<file path="src/rtl/scs8hd_o22ai_filt_if.sv">
// ---------------------------------------------------------------------------
// scs8hd_o22ai_filt_if
// Bundles the lane-level signals of the filtered OAI22 block.
//
// Signals (all WIDTH bits unless noted):
//   EN         (1 bit) sample enable, driven by the master
//   A1, A2     OR-group A inputs, driven by the master
//   B1, B2     OR-group B inputs, driven by the master
//   Y          filtered OAI22 result, driven by the slave (filter)
//   PEND       per-lane "change pending" flag, driven by the slave
//   CHG        per-lane one-cycle commit pulse, driven by the slave
//              (present only when SCS8HD_O22AI_FILT_CHG_EN is defined)
//
// Modports:
//   master : the logic that drives the inputs and observes the outputs
//   slave  : the filter block itself
// ---------------------------------------------------------------------------
interface scs8hd_o22ai_filt_if #(
    parameter int WIDTH = 4
);
    logic             EN;
    logic [WIDTH-1:0] A1;
    logic [WIDTH-1:0] A2;
    logic [WIDTH-1:0] B1;
    logic [WIDTH-1:0] B2;
    logic [WIDTH-1:0] Y;
    logic [WIDTH-1:0] PEND;
`ifdef SCS8HD_O22AI_FILT_CHG_EN
    logic [WIDTH-1:0] CHG;
`endif

    modport master (
        output EN,
        output A1,
        output A2,
        output B1,
        output B2,
`ifdef SCS8HD_O22AI_FILT_CHG_EN
        input  CHG,
`endif
        input  Y,
        input  PEND
    );

    modport slave (
        input  EN,
        input  A1,
        input  A2,
        input  B1,
        input  B2,
`ifdef SCS8HD_O22AI_FILT_CHG_EN
        output CHG,
`endif
        output Y,
        output PEND
    );
endinterface

</file>
<file path="src/rtl/scs8hd_o22ai_filt.sv">
// ---------------------------------------------------------------------------
// scs8hd_o22ai_filt
// WIDTH independent OAI22 lanes, Y = !((A1|A2)&(B1|B2)), each followed by a
// digital deglitch filter. A lane's Y only takes a new value once the raw
// OAI22 result has differed from Y for FILT_CYCLES consecutive enabled clocks.
//
// Ports:
//   CLK     rising-edge clock
//   RESETB  asynchronous active-low reset
//   bus     scs8hd_o22ai_filt_if.slave: EN, A1, A2, B1, B2 in; Y, PEND out
//           (plus CHG out when the optional macro is defined)
//
// Parameters:
//   WIDTH        number of lanes (>= 1)
//   FILT_CYCLES  consecutive enabled samples needed to commit (1..15)
//   RESET_Y      value loaded into every Y bit on reset
//
// Optional feature macro: SCS8HD_O22AI_FILT_CHG_EN
//   When defined, CHG[i] pulses high for the one cycle after an edge that
//   committed a new Y[i]. When undefined, CHG and its flops do not exist.
// ---------------------------------------------------------------------------
module scs8hd_o22ai_filt #(
    parameter int   WIDTH       = 4,
    parameter int   FILT_CYCLES = 3,
    parameter logic RESET_Y     = 1'b1
) (
    input  logic                    CLK,
    input  logic                    RESETB,
    scs8hd_o22ai_filt_if.slave      bus
);

    // Counter only needs to reach FILT_CYCLES-1; the +1 keeps CW >= 1 even
    // when FILT_CYCLES is 1 (counter then stays at zero permanently).
    localparam int             CW      = $clog2(FILT_CYCLES + 1);
    localparam logic [CW-1:0]  CNT_MAX = CW'(FILT_CYCLES - 1);

    logic [WIDTH-1:0] y_vec;
    logic [WIDTH-1:0] pend_vec;
`ifdef SCS8HD_O22AI_FILT_CHG_EN
    logic [WIDTH-1:0] commit_vec;
    logic [WIDTH-1:0] chg_reg;
`endif

    genvar gi;
    generate
        for (gi = 0; gi < WIDTH; gi++) begin : g_lane
            logic          raw;
            logic          y_reg;
            logic          y_next;
            logic [CW-1:0] cnt_reg;
            logic [CW-1:0] cnt_next;

            assign raw = ~((bus.A1[gi] | bus.A2[gi]) & (bus.B1[gi] | bus.B2[gi]));

            // raw matching Y wipes any partial run, so a glitch shorter than
            // FILT_CYCLES leaves no trace. With EN low nothing moves.
            always_comb begin
                y_next   = y_reg;
                cnt_next = cnt_reg;
                if (bus.EN) begin
                    if (raw == y_reg) begin
                        cnt_next = '0;
                    end else if (cnt_reg == CNT_MAX) begin
                        y_next   = raw;
                        cnt_next = '0;
                    end else begin
                        cnt_next = cnt_reg + 1'b1;
                    end
                end
            end

            always_ff @(posedge CLK or negedge RESETB) begin
                if (!RESETB) begin
                    y_reg   <= RESET_Y;
                    cnt_reg <= '0;
                end else begin
                    y_reg   <= y_next;
                    cnt_reg <= cnt_next;
                end
            end

            assign y_vec[gi]    = y_reg;
            assign pend_vec[gi] = (cnt_reg != '0);
`ifdef SCS8HD_O22AI_FILT_CHG_EN
            // A commit is the only way Y can change on an edge.
            assign commit_vec[gi] = (y_next != y_reg);
`endif
        end
    endgenerate

`ifdef SCS8HD_O22AI_FILT_CHG_EN
    // commit_vec is zero whenever EN is low, so CHG self-clears on that edge.
    always_ff @(posedge CLK or negedge RESETB) begin
        if (!RESETB) begin
            chg_reg <= '0;
        end else begin
            chg_reg <= commit_vec;
        end
    end

    assign bus.CHG = chg_reg;
`endif

    assign bus.Y    = y_vec;
    assign bus.PEND = pend_vec;

endmodule

</file>
<file path="src/flat_wrapper.sv">
// flat-port wrapper written by rule: the top's interface ports become plain ports
module scs8hd_o22ai_filt_flat 
#(
    parameter int   WIDTH       = 4,
    parameter int   FILT_CYCLES = 3,
    parameter logic RESET_Y     = 1'b1
)
  (CLK, RESETB, bus_EN, bus_A1, bus_A2, bus_B1, bus_B2, bus_Y, bus_PEND);
  scs8hd_o22ai_filt_if #(.WIDTH(WIDTH)) bus_i ();
  input  logic CLK;
  input  logic RESETB;
  input wire logic [$bits(bus_i.EN)-1:0] bus_EN;
  input wire logic [$bits(bus_i.A1)-1:0] bus_A1;
  input wire logic [$bits(bus_i.A2)-1:0] bus_A2;
  input wire logic [$bits(bus_i.B1)-1:0] bus_B1;
  input wire logic [$bits(bus_i.B2)-1:0] bus_B2;
  output wire logic [$bits(bus_i.Y)-1:0] bus_Y;
  output wire logic [$bits(bus_i.PEND)-1:0] bus_PEND;
  assign bus_i.EN = bus_EN;
  assign bus_i.A1 = bus_A1;
  assign bus_i.A2 = bus_A2;
  assign bus_i.B1 = bus_B1;
  assign bus_i.B2 = bus_B2;
  assign bus_Y = bus_i.Y;
  assign bus_PEND = bus_i.PEND;
  scs8hd_o22ai_filt #(.WIDTH(WIDTH), .FILT_CYCLES(FILT_CYCLES), .RESET_Y(RESET_Y)) u_core (.CLK(CLK), .RESETB(RESETB), .bus(bus_i));
endmodule
</file>
<file path="config.mk">
export PLATFORM = ihp-sg13g2
export DESIGN_NAME = scs8hd_o22ai_filt_flat
export DESIGN_NICKNAME = d
export VERILOG_FILES = /design/src/rtl/scs8hd_o22ai_filt_if.sv /design/src/rtl/scs8hd_o22ai_filt.sv /design/src/flat_wrapper.sv
export SDC_FILE = /design/constraint.sdc
export NUM_CORES = 1
export LEC_CHECK = 0
export BUFFER_PORTS_ARGS = -buffer_cell sg13g2_buf_2
export CORE_AREA = 20 20 83 86
export DETAILED_ROUTE_END_ITERATION = 12
export DIE_AREA = 0 0 103 106
export GPL_ROUTABILITY_DRIVEN = 0
export SYNTH_ARGS = -nofsm -noshare
export SYNTH_HDL_FRONTEND = slang
export SYNTH_SLANG_ARGS = --single-unit
</file>
<file path="constraint.sdc">
create_clock -name CLK -period 1.1 [get_ports CLK]
set_clock_uncertainty 0.2 [all_clocks]
set_input_delay 0.11 -clock CLK [delete_from_list [all_inputs] [get_ports CLK]]
set_output_delay 0.11 -clock CLK [all_outputs]
set_load 0.02 [all_outputs]
</file>
==> results.tsv, run 1 <==
metric	value	unit
Die H	106	um
pre-CTS WS	0.191	ns
tap cell count	0	
Initial Util	0.308	
syn nets	94	
WP buf/inv	3	
Setup TNS	0	ns
max reg flops	8	
most common cell in the netlist	o21ai_1	
via count of the first global-routing pass	600	
dpl cell area	1390	um2
Startpoint Class	input port	
Bufs on Longest Clock Path	2	
post-route cell area	1460	um2
Multi-input gate area	504	um2
area leader, netlist	dfrbpq_1	
Final Cycle Share	0.964	
leading post-synthesis cells by cell area	dfrbpq_1, o21ai_1, or2_1	
drt initial violations	42	
CTS Buf Count	3	
initial antenna violation count	0	
FILL cells	253	
share of cells above drive strength 1	0.302	
sequential share of the synthesized area	0.505	
Slew @ Worst Pin	0.147	ns
global-route wire length before repair	3710	um
Ys Warns	1	
Leak	149	nW
maxcap violations	0	
post-route ant nets	0	
Cells after DPL	101	
Critical Path RT	0.94	ns
Layout area overhead	25.3	%
max-slew violation count	0	
post-DP HPWL	2050	um
Reg clk slew, reported paths	0.07	ns
CP Class	in2reg	
Via density	5.81	
I/O Pins	27	
aggregate global-route resource usage	0.0327	
worst vdd ir	5.11	mV
CP most frequent cell	buf_2	
Commonest cells post-synth	o21ai_1, nand2_1, dfrbpq_1	
Metal3 usage	0.0507	
total grt overflow	0	
DRC Markers	0	
Root Driver	buf_2	
Mapped Area	1160	um2
register area	588	um2
hold crit path type	in2reg	
Final Worst Setup Slack	0.0391	ns
Rows	16	
outcome	finished, final reports clean	
fmax	943	MHz
Routed wire per std cell	22.8	um
power per cell area	1110	nW/um2
minimum clock period	1.06	ns
Pre-Repair DR Iteration Count	4	
Max H-tree Level	1	
max-fanout violation count	0	
crit path DAT	0.90	ns
Metal4 GRT Util	0	
clk sinks	12	
gr busiest metal	Metal2	
worst-path cell chain	dlygate4sd3_1 > buf_2 > buf_2 > nand3b_1 > o21ai_1	
CP delay by family, top	buffers and inverters	
Port Buffer Count	26	
antenna fix cells	0	
Primary FF master, synth	dfrbpq_1	
GRT Metal2 Usage	0.0851	
top cell type's share of synthesized area	0.505	
Critical-path top delay cell	dlygate4sd3_1	
CP endpoint kind	flip-flop	
# nets final	127	
Seq cells post-synth	12	
Mapped Cells	75	
Post-CTS Repair Setup Buffers	0	
final setup vio count	0	
die area	10900	um2
Clk Latency, worst-skew pair	0.16	ns
Avg Inst Size Synth	15.5	um2
DIE WIDTH	103	um
largest net degree at the start of global routing	9	
max incr delay on CP	0.34	ns
Max-slew headroom	0.941	
Crit Path Max Fanout	6	
CTS tree	done	
Final Hold Viols	0	
Final Non-Filler Cells	106	
CORE AREA	3770	um2
Post-Route WL	2420	um
Hold WS	0.0170	ns
RSZ-0062 raised after global routing	no	
Unique masters post-synth	11	
routed via count	616	
## report_power, final
| group | switching [mW] | internal (mW) |
|---|---|---|
| Combinational | 0.286 | 0.263 |
| Clock | 0.0862 | 0.0547 |
| Sequential | 0.0916 | 0.842 |
## logic make-up after synthesis
logic type,after synthesis,synth area share
AO/OA/AOI/OAI,16,0.125
buffers and inverters,10,0.0608
AND/OR/NAND/NOR,33,0.259
flip-flops,12,0.505
XOR/XNOR,4,0.0499
## cell type report
cell class	count	area share
sequential	12	0.403
multi-input combinational	53	0.346
timing repair buffer	33	0.212
clock buffer	3	0.0187
inverter	5	0.0199
## tightest hold or removal path: stages
cell and delay (ns):
buf_2 0.06, o21ai_1 0.12, o21ai_1 0.07
## stage by stage
stage	total power [mW]	utilization
4_1_cts	1.64	0.385
6_report	1.62	0.386
3_5_place_dp	1.50	0.369
5_1_grt	1.72	0.386
3_3_place_gp	1.48	0.369
2_1_floorplan	1.30	-
## final timing paths
path,cells past startpoint,endpoint,from,slack [ns]
max,5,u_core.g_lane[2].y_reg,bus_EN,0.04
min,3,u_core.g_lane[0].y_reg,bus_A2[0],0.02
max reg2reg,3,u_core.g_lane[2].cnt_reg[0],u_core.g_lane[2].cnt_reg[1],0.26
min reg2reg,2,u_core.g_lane[0].y_reg,u_core.g_lane[0].y_reg,0.10
max in group asynchronous,3,u_core.g_lane[3].cnt_reg[1],RESETB,0.18
min in group asynchronous,2,u_core.g_lane[0].y_reg,RESETB,0.33
## cells in the final DEF (no fill, tap or decap)
cell type,netlist,final
nor2b_1,1,1
inv_1,5,4
dlygate4sd3_1,0,2
buf_1,4,3
nand2_1,13,13
nand3b_1,7,7
dfrbpq_1,12,12
buf_2,0,31
o21ai_1,16,16
or2_1,11,11
inv_2,0,1
xnor2_1,4,4
nand2b_1,1,1
## layer usage
metal	part of all wire	wire length, um
Metal4	0.034	82
Metal3	0.43	1040
Metal5	0.0041	10
Metal2	0.53	1280
## what timing repair did
| item | in CTS | in global routing |
|---|---|---|
| hold endpoints to repair | 6 | 0 |
| gates resized for setup | 0 | 2 |
| hold buffers | 2 | 0 |
| setup endpoints to repair | 0 | 5 |
Note: power is estimated with default switching activity, not from simulation.
==> run 2, diff against run 1 <==
Settings changed: CELL_PAD_IN_SITES_DETAIL_PLACEMENT set to 1, CELL_PAD_IN_SITES_GLOBAL_PLACEMENT set to 2, CORE_AREA 20 20 83 86 to unset, CORE_MARGIN set to 20, CORE_UTILIZATION set to 29, DIE_AREA 0 0 103 106 to unset, PLACE_DENSITY_LB_ADDON set to 0.1.
==> results.tsv, run 2 (same netlist as run 1, synthesis figures left out) <==
metric	value	unit	change
Final Hold Viols	0		unchanged
clk sinks	12		unchanged
CORE AREA	3800	um2	+0.77%
drt initial violations	32		-24%
Cells after DPL	100		-0.99%
Root Driver	buf_2		
DIE WIDTH	103	um	+0.32%
Clk Latency, worst-skew pair	0.17	ns	about the same
worst-path cell chain	dlygate4sd3_1 > buf_2 > buf_2 > nand3b_1 > o21ai_1		
most frequent cells in the layout	buf_2, o21ai_1, nand2_1, dfrbpq_1, or2_1		
Max H-tree Level	1		unchanged
Max-slew headroom	0.945		+0.00312
final setup vio count	0		unchanged
max-slew violation count	0		unchanged
reg2reg end	u_core.g_lane[1].cnt_reg[0]		
final core occ	0.385		-0.000562
Final Cycle Share	0.946		-0.0186
CP endpoint kind	flip-flop		
CP most frequent cell	buf_2		
Slew @ Worst Pin	0.139	ns	-0.00781 ns
dpl cell area	1390	um2	unchanged
die area	10700	um2	-2.2%
DRC Markers	0		unchanged
worst vdd ir	4.69	mV	-8.3%
post-route ant nets	0		unchanged
max incr delay on CP	0.34	ns	about the same
I/O Pins	27		unchanged
pre-CTS WS	0.185	ns	-0.00536 ns
Total Power	1.62	mW	-0.47%
via count of the first global-routing pass	563		-6.2%
Reg clk slew, reported paths	0.07	ns	about the same
Leak	143	nW	-4.2%
commonest non-fill, non-tap cell in the layout	buf_2		
Routed wire per std cell	22.2	um	-2.4%
initial antenna violation count	0		unchanged
Bufs on Longest Clock Path	2		unchanged
RSZ-0062 raised after global routing	no		
Die H	103	um	-2.5%
crit path launch	bus_EN		
register-to-register setup slack	0.26	ns	about the same
hold crit path type	in2reg		
CP Class	in2reg		
minimum clock period	1.04	ns	-0.0205 ns
reg2reg start	u_core.g_lane[1].cnt_reg[0]		
max-fanout violation count	0		unchanged
Post-Route WL	2340	um	-3.4%
Critical-path top delay cell	dlygate4sd3_1		
# nets final	126		-0.79%
Hold WS	0.0145	ns	-0.00250 ns
Final Non-Filler Cells	105		-0.94%
tap cell count	0		unchanged
Via density	5.07		-13%
post-DP HPWL	1960	um	-4.0%
sequential share of power	0.576		about the same
Sw Share	0.281		-0.00492
largest net degree at the start of global routing	9		unchanged
Crit Path Max Fanout	5		-1
crit path capture	u_core.g_lane[2].y_reg		
power per cell area	1100	nW/um2	-1.1%
Stages on worst setup path	5		unchanged
Setup TNS	0	ns	unchanged
WP buf/inv	3		unchanged
Rows	16		unchanged
Critical Path RT	0.94	ns	about the same
global-route wire length before repair	3610	um	-2.5%
total grt overflow	0		unchanged
post-route cell area	1470	um2	+0.62%
Final Worst Setup Slack	0.0595	ns	+0.0205 ns
Startpoint Class	input port		
Pint	1.16	mW	+0.21%
CP delay by family, top	buffers and inverters		
CTS Buf Count	3		unchanged
routed via count	532		-14%
maxcap violations	0		unchanged
crit path DAT	0.88	ns	-0.02 ns
Pre-Repair DR Iteration Count	2		-2
Port Buffer Count	26		unchanged
depth of the worst register-to-register path	3		unchanged
CTS tree	done		
max reg flops	8		unchanged
antenna fix cells	0		unchanged
Initial Util	0.306		-0.00235
fmax	961	MHz	+2.0%
Layout area overhead	26.1	%	
switching pwr	0.454	mW	-2.2%
Clock power frac	0.086		about the same
outcome	finished, final reports clean		
Comb pwr share	0.338		about the same
aggregate global-route resource usage	0.0315		-0.00113
share of cells above drive strength 1	0.314		+0.0124
[run 2: worst min path at each step]
stage	startpoint	to	depth (start not counted)
after global placement	u_core.g_lane[1].y_reg	u_core.g_lane[1].y_reg	2
final	bus_B2[1]	u_core.g_lane[1].y_reg	3
after global routing	bus_B2[1]	u_core.g_lane[1].y_reg	3
after CTS	bus_B2[1]	u_core.g_lane[1].y_reg	3
after detailed placement	u_core.g_lane[2].y_reg	u_core.g_lane[2].y_reg	2
after floorplan	RESETB	u_core.g_lane[0].cnt_reg[0]	0
[run 2: layer usage]
metal / up-vias / routed length (um) / GRT usage
Metal1: 310 / - / -
Metal3: 2 / 767 / 0.0370
Metal2: 220 / 1560 / 0.0976
Metal4: 0 / 5 / 0
Metal5: - / 0 / 0
[run 2: layout make-up]
class                   count  area (um2)
repair buffers             32         318
flip-flops and latches     12         588
fillers                   284        2340
inverters                   5        29.0
clock buffers               3        27.2
multi-input cells          53         504
[run 2: timing repair]
action	in CTS	in global routing
endpoints found under the setup margin	0	2
hold buffers	2	0
hold endpoints to repair	9	0
setup buffers	0	0
gates resized for setup	0	3
[run 2: worst register-to-register path, stage by stage, from the launching register on]
cell and delay (ns):
dfrbpq_1 0.22, or2_1 0.12, or2_1 0.11, o21ai_1 0.07
[run 2: power groups by stage]
stage / Sequential (mW) / Combinational, mW / Clock [mW]
global route: 0.947 / 0.614 / 0.162
floorplan: 0.914 / 0.389 / 0
global placement: 0.942 / 0.550 / 0
detailed placement: 0.943 / 0.561 / 0
CTS: 0.933 / 0.564 / 0.151
finish: 0.930 / 0.547 / 0.139
==> run 3, diff against run 2 <==
Settings changed: CORE_AREA set to 20 20 83 86, CORE_MARGIN 20 to unset, CORE_UTILIZATION 29 to unset, DIE_AREA set to 0 0 103 106, HOLD_SLACK_MARGIN set to 0.15.
Clock period 1.1 ns to 1.35 ns, I/O delays scaled along.
==> results.tsv, run 3 (same netlist as run 1, synthesis figures left out) <==
metric	value	unit	change
via count of the first global-routing pass	732		+30%
worst vdd ir	5.18	mV	+10%
FILL cells	270		-4.9%
minimum clock period	1.30	ns	
Initial Util	0.308		+0.00235
Pint	1.15	mW	-1.2%
antenna fix cells	0		unchanged
Hold WS	0.148	ns	+0.134 ns
Routed wire per std cell	21.8	um	-2.2%
Metal3 Wirelength	1210	um	+57%
# nets final	153		+21%
RSZ-0062 raised after global routing	no		
final setup vio count	0		unchanged
most frequent cells in the layout	buf_2, dlygate4sd3_1, o21ai_1, nand2_1, dfrbpq_1		
crit path launch	bus_B1[1]		
cts repair resizes	0		unchanged
reg2reg start	u_core.g_lane[2].cnt_reg[0]		
sequential share of power	0.479		-0.097
Critical Path RT	1.21	ns	+0.27 ns
die area	10900	um2	+2.3%
Startpoint Class	input port		
maxcap violations	0		unchanged
routed via count	636		+20%
Slew @ Worst Pin	0.173	ns	+0.0344 ns
post-DP HPWL	2030	um	+3.1%
DRC Markers	0		unchanged
hold_sp	u_core.g_lane[3].cnt_reg[0]		
Rows	16		unchanged
CP endpoint kind	flip-flop		
clk sinks	12		unchanged
switching pwr	0.410	mW	-9.7%
post-route ant nets	0		unchanged
Comb pwr share	0.445		+0.107
Clk Latency, worst-skew pair	0.17	ns	about the same
hold crit path type	reg2reg		
share of cells above drive strength 1	0.227		-0.0870
fmax	769	MHz	
Max-slew headroom	0.931		-0.0137
Root Driver	buf_2		
crit path DAT	1.16	ns	+0.28 ns
Final Cycle Share	0.964		
Bufs on Longest Clock Path	2		unchanged
Leak	121	nW	-15%
commonest non-fill, non-tap cell in the layout	buf_2		
Port Buffer Count	26		unchanged
Max H-tree Level	1		unchanged
CTS Buf Count	3		unchanged
register area	588	um2	unchanged
drt initial violations	9		-72%
CP Class	in2reg		
I/O Pins	27		unchanged
initial antenna violation count	0		unchanged
Layout area overhead	62.2	%	
CORE AREA	3770	um2	-0.76%
outcome	finished, final reports clean		
max reg flops	8		unchanged
Pre-Repair DR Iteration Count	2		unchanged
Reg clk slew, reported paths	0.07	ns	about the same
max-slew violation count	0		unchanged
Sw Share	0.263		-0.0179
Setup TNS	0	ns	unchanged
tap cell count	0		unchanged
routed wl Metal4	0	um	-100%
global-route wire length before repair	4550	um	+26%
max-fanout violation count	0		unchanged
Final Hold Viols	0		unchanged
Crit Path Max Fanout	2		-3
Clock power frac	0.076		-0.010
Metal2 wire length	1670	um	+6.6%
Via density	4.82		-4.9%
largest net degree at the start of global routing	8		-1
Die H	106	um	+2.6%
CTS tree	done		
DIE WIDTH	103	um	-0.32%
total grt overflow	0		unchanged
aggregate global-route resource usage	0.0383		+0.00682
power per cell area	825	nW/um2	-25%
Post-Route WL	2870	um	+23%
Multi-input gate area	504	um2	unchanged
==> run 3: cell types whose count changed in the layout (fill, tap and decap cells not counted), sizes merged <==
cell / change
dlygate4sd3: +27
==> run 3: stage by stage <==
stage,power (mW),instances,instance area (um2),utilization,worst slack [ns]
floorplan,1.06,75,1160,-,0.508
global placement,1.22,99,1380,0.365,0.429
detailed placement,1.22,99,1380,0.365,0.413
CTS,1.57,132,1900,0.502,0.0252
global route,1.65,132,1890,0.500,0.00758
finish,1.56,132,1890,0.500,0.0493
==> run 3: repair_timing <==
item | 4_1_cts | 5_1_grt
hold endpoints to repair | 18 | 0
hold buffers | 30 | 0
setup buffers | 0 | 1
setup endpoints to repair | 0 | 2
==> run 3: path summary, 6_finish.rpt <==
path,depth (start not counted),slack (ns),to
worst min-delay path,2,0.15,u_core.g_lane[3].cnt_reg[1]
worst max register to register,3,0.23,u_core.g_lane[2].cnt_reg[1]
worst min register to register,2,0.15,u_core.g_lane[3].cnt_reg[1]
min in group asynchronous,2,0.36,u_core.g_lane[0].y_reg
worst max-delay path,5,0.05,u_core.g_lane[1].y_reg
max in group asynchronous,3,0.34,u_core.g_lane[2].y_reg
==> run 3: worst max-delay path: stages <==
cell	delay (ns)
dlygate4sd3_1	0.36
buf_2	0.07
o21ai_1	0.12
dlygate4sd3_1	0.41
o21ai_1	0.07
==> run 3: layout make-up <==
cell class | instances | share of cell area
clock buffer | 3 | 0.0144
multi-input combinational | 53 | 0.267
sequential | 12 | 0.312
inverter | 5 | 0.0144
timing repair buffer | 59 | 0.392
==> run 3: power by group through the flow <==
stage	clock network, mW	registers (mW)	logic (mW)
finish	0.119	0.746	0.693
global route	0.135	0.760	0.756
CTS	0.121	0.745	0.703
detailed placement	0	0.772	0.452
global placement	0	0.771	0.451
floorplan	0	0.745	0.317
==> run 3: layer usage <==
layer / up-vias / share of wire / global-route usage
Metal4: 0 / 0 / 0
Metal2: 272 / 0.58 / 0.103
Metal3: 0 / 0.42 / 0.0573
Metal1: 364 / - / -
Metal5: - / 0 / 0
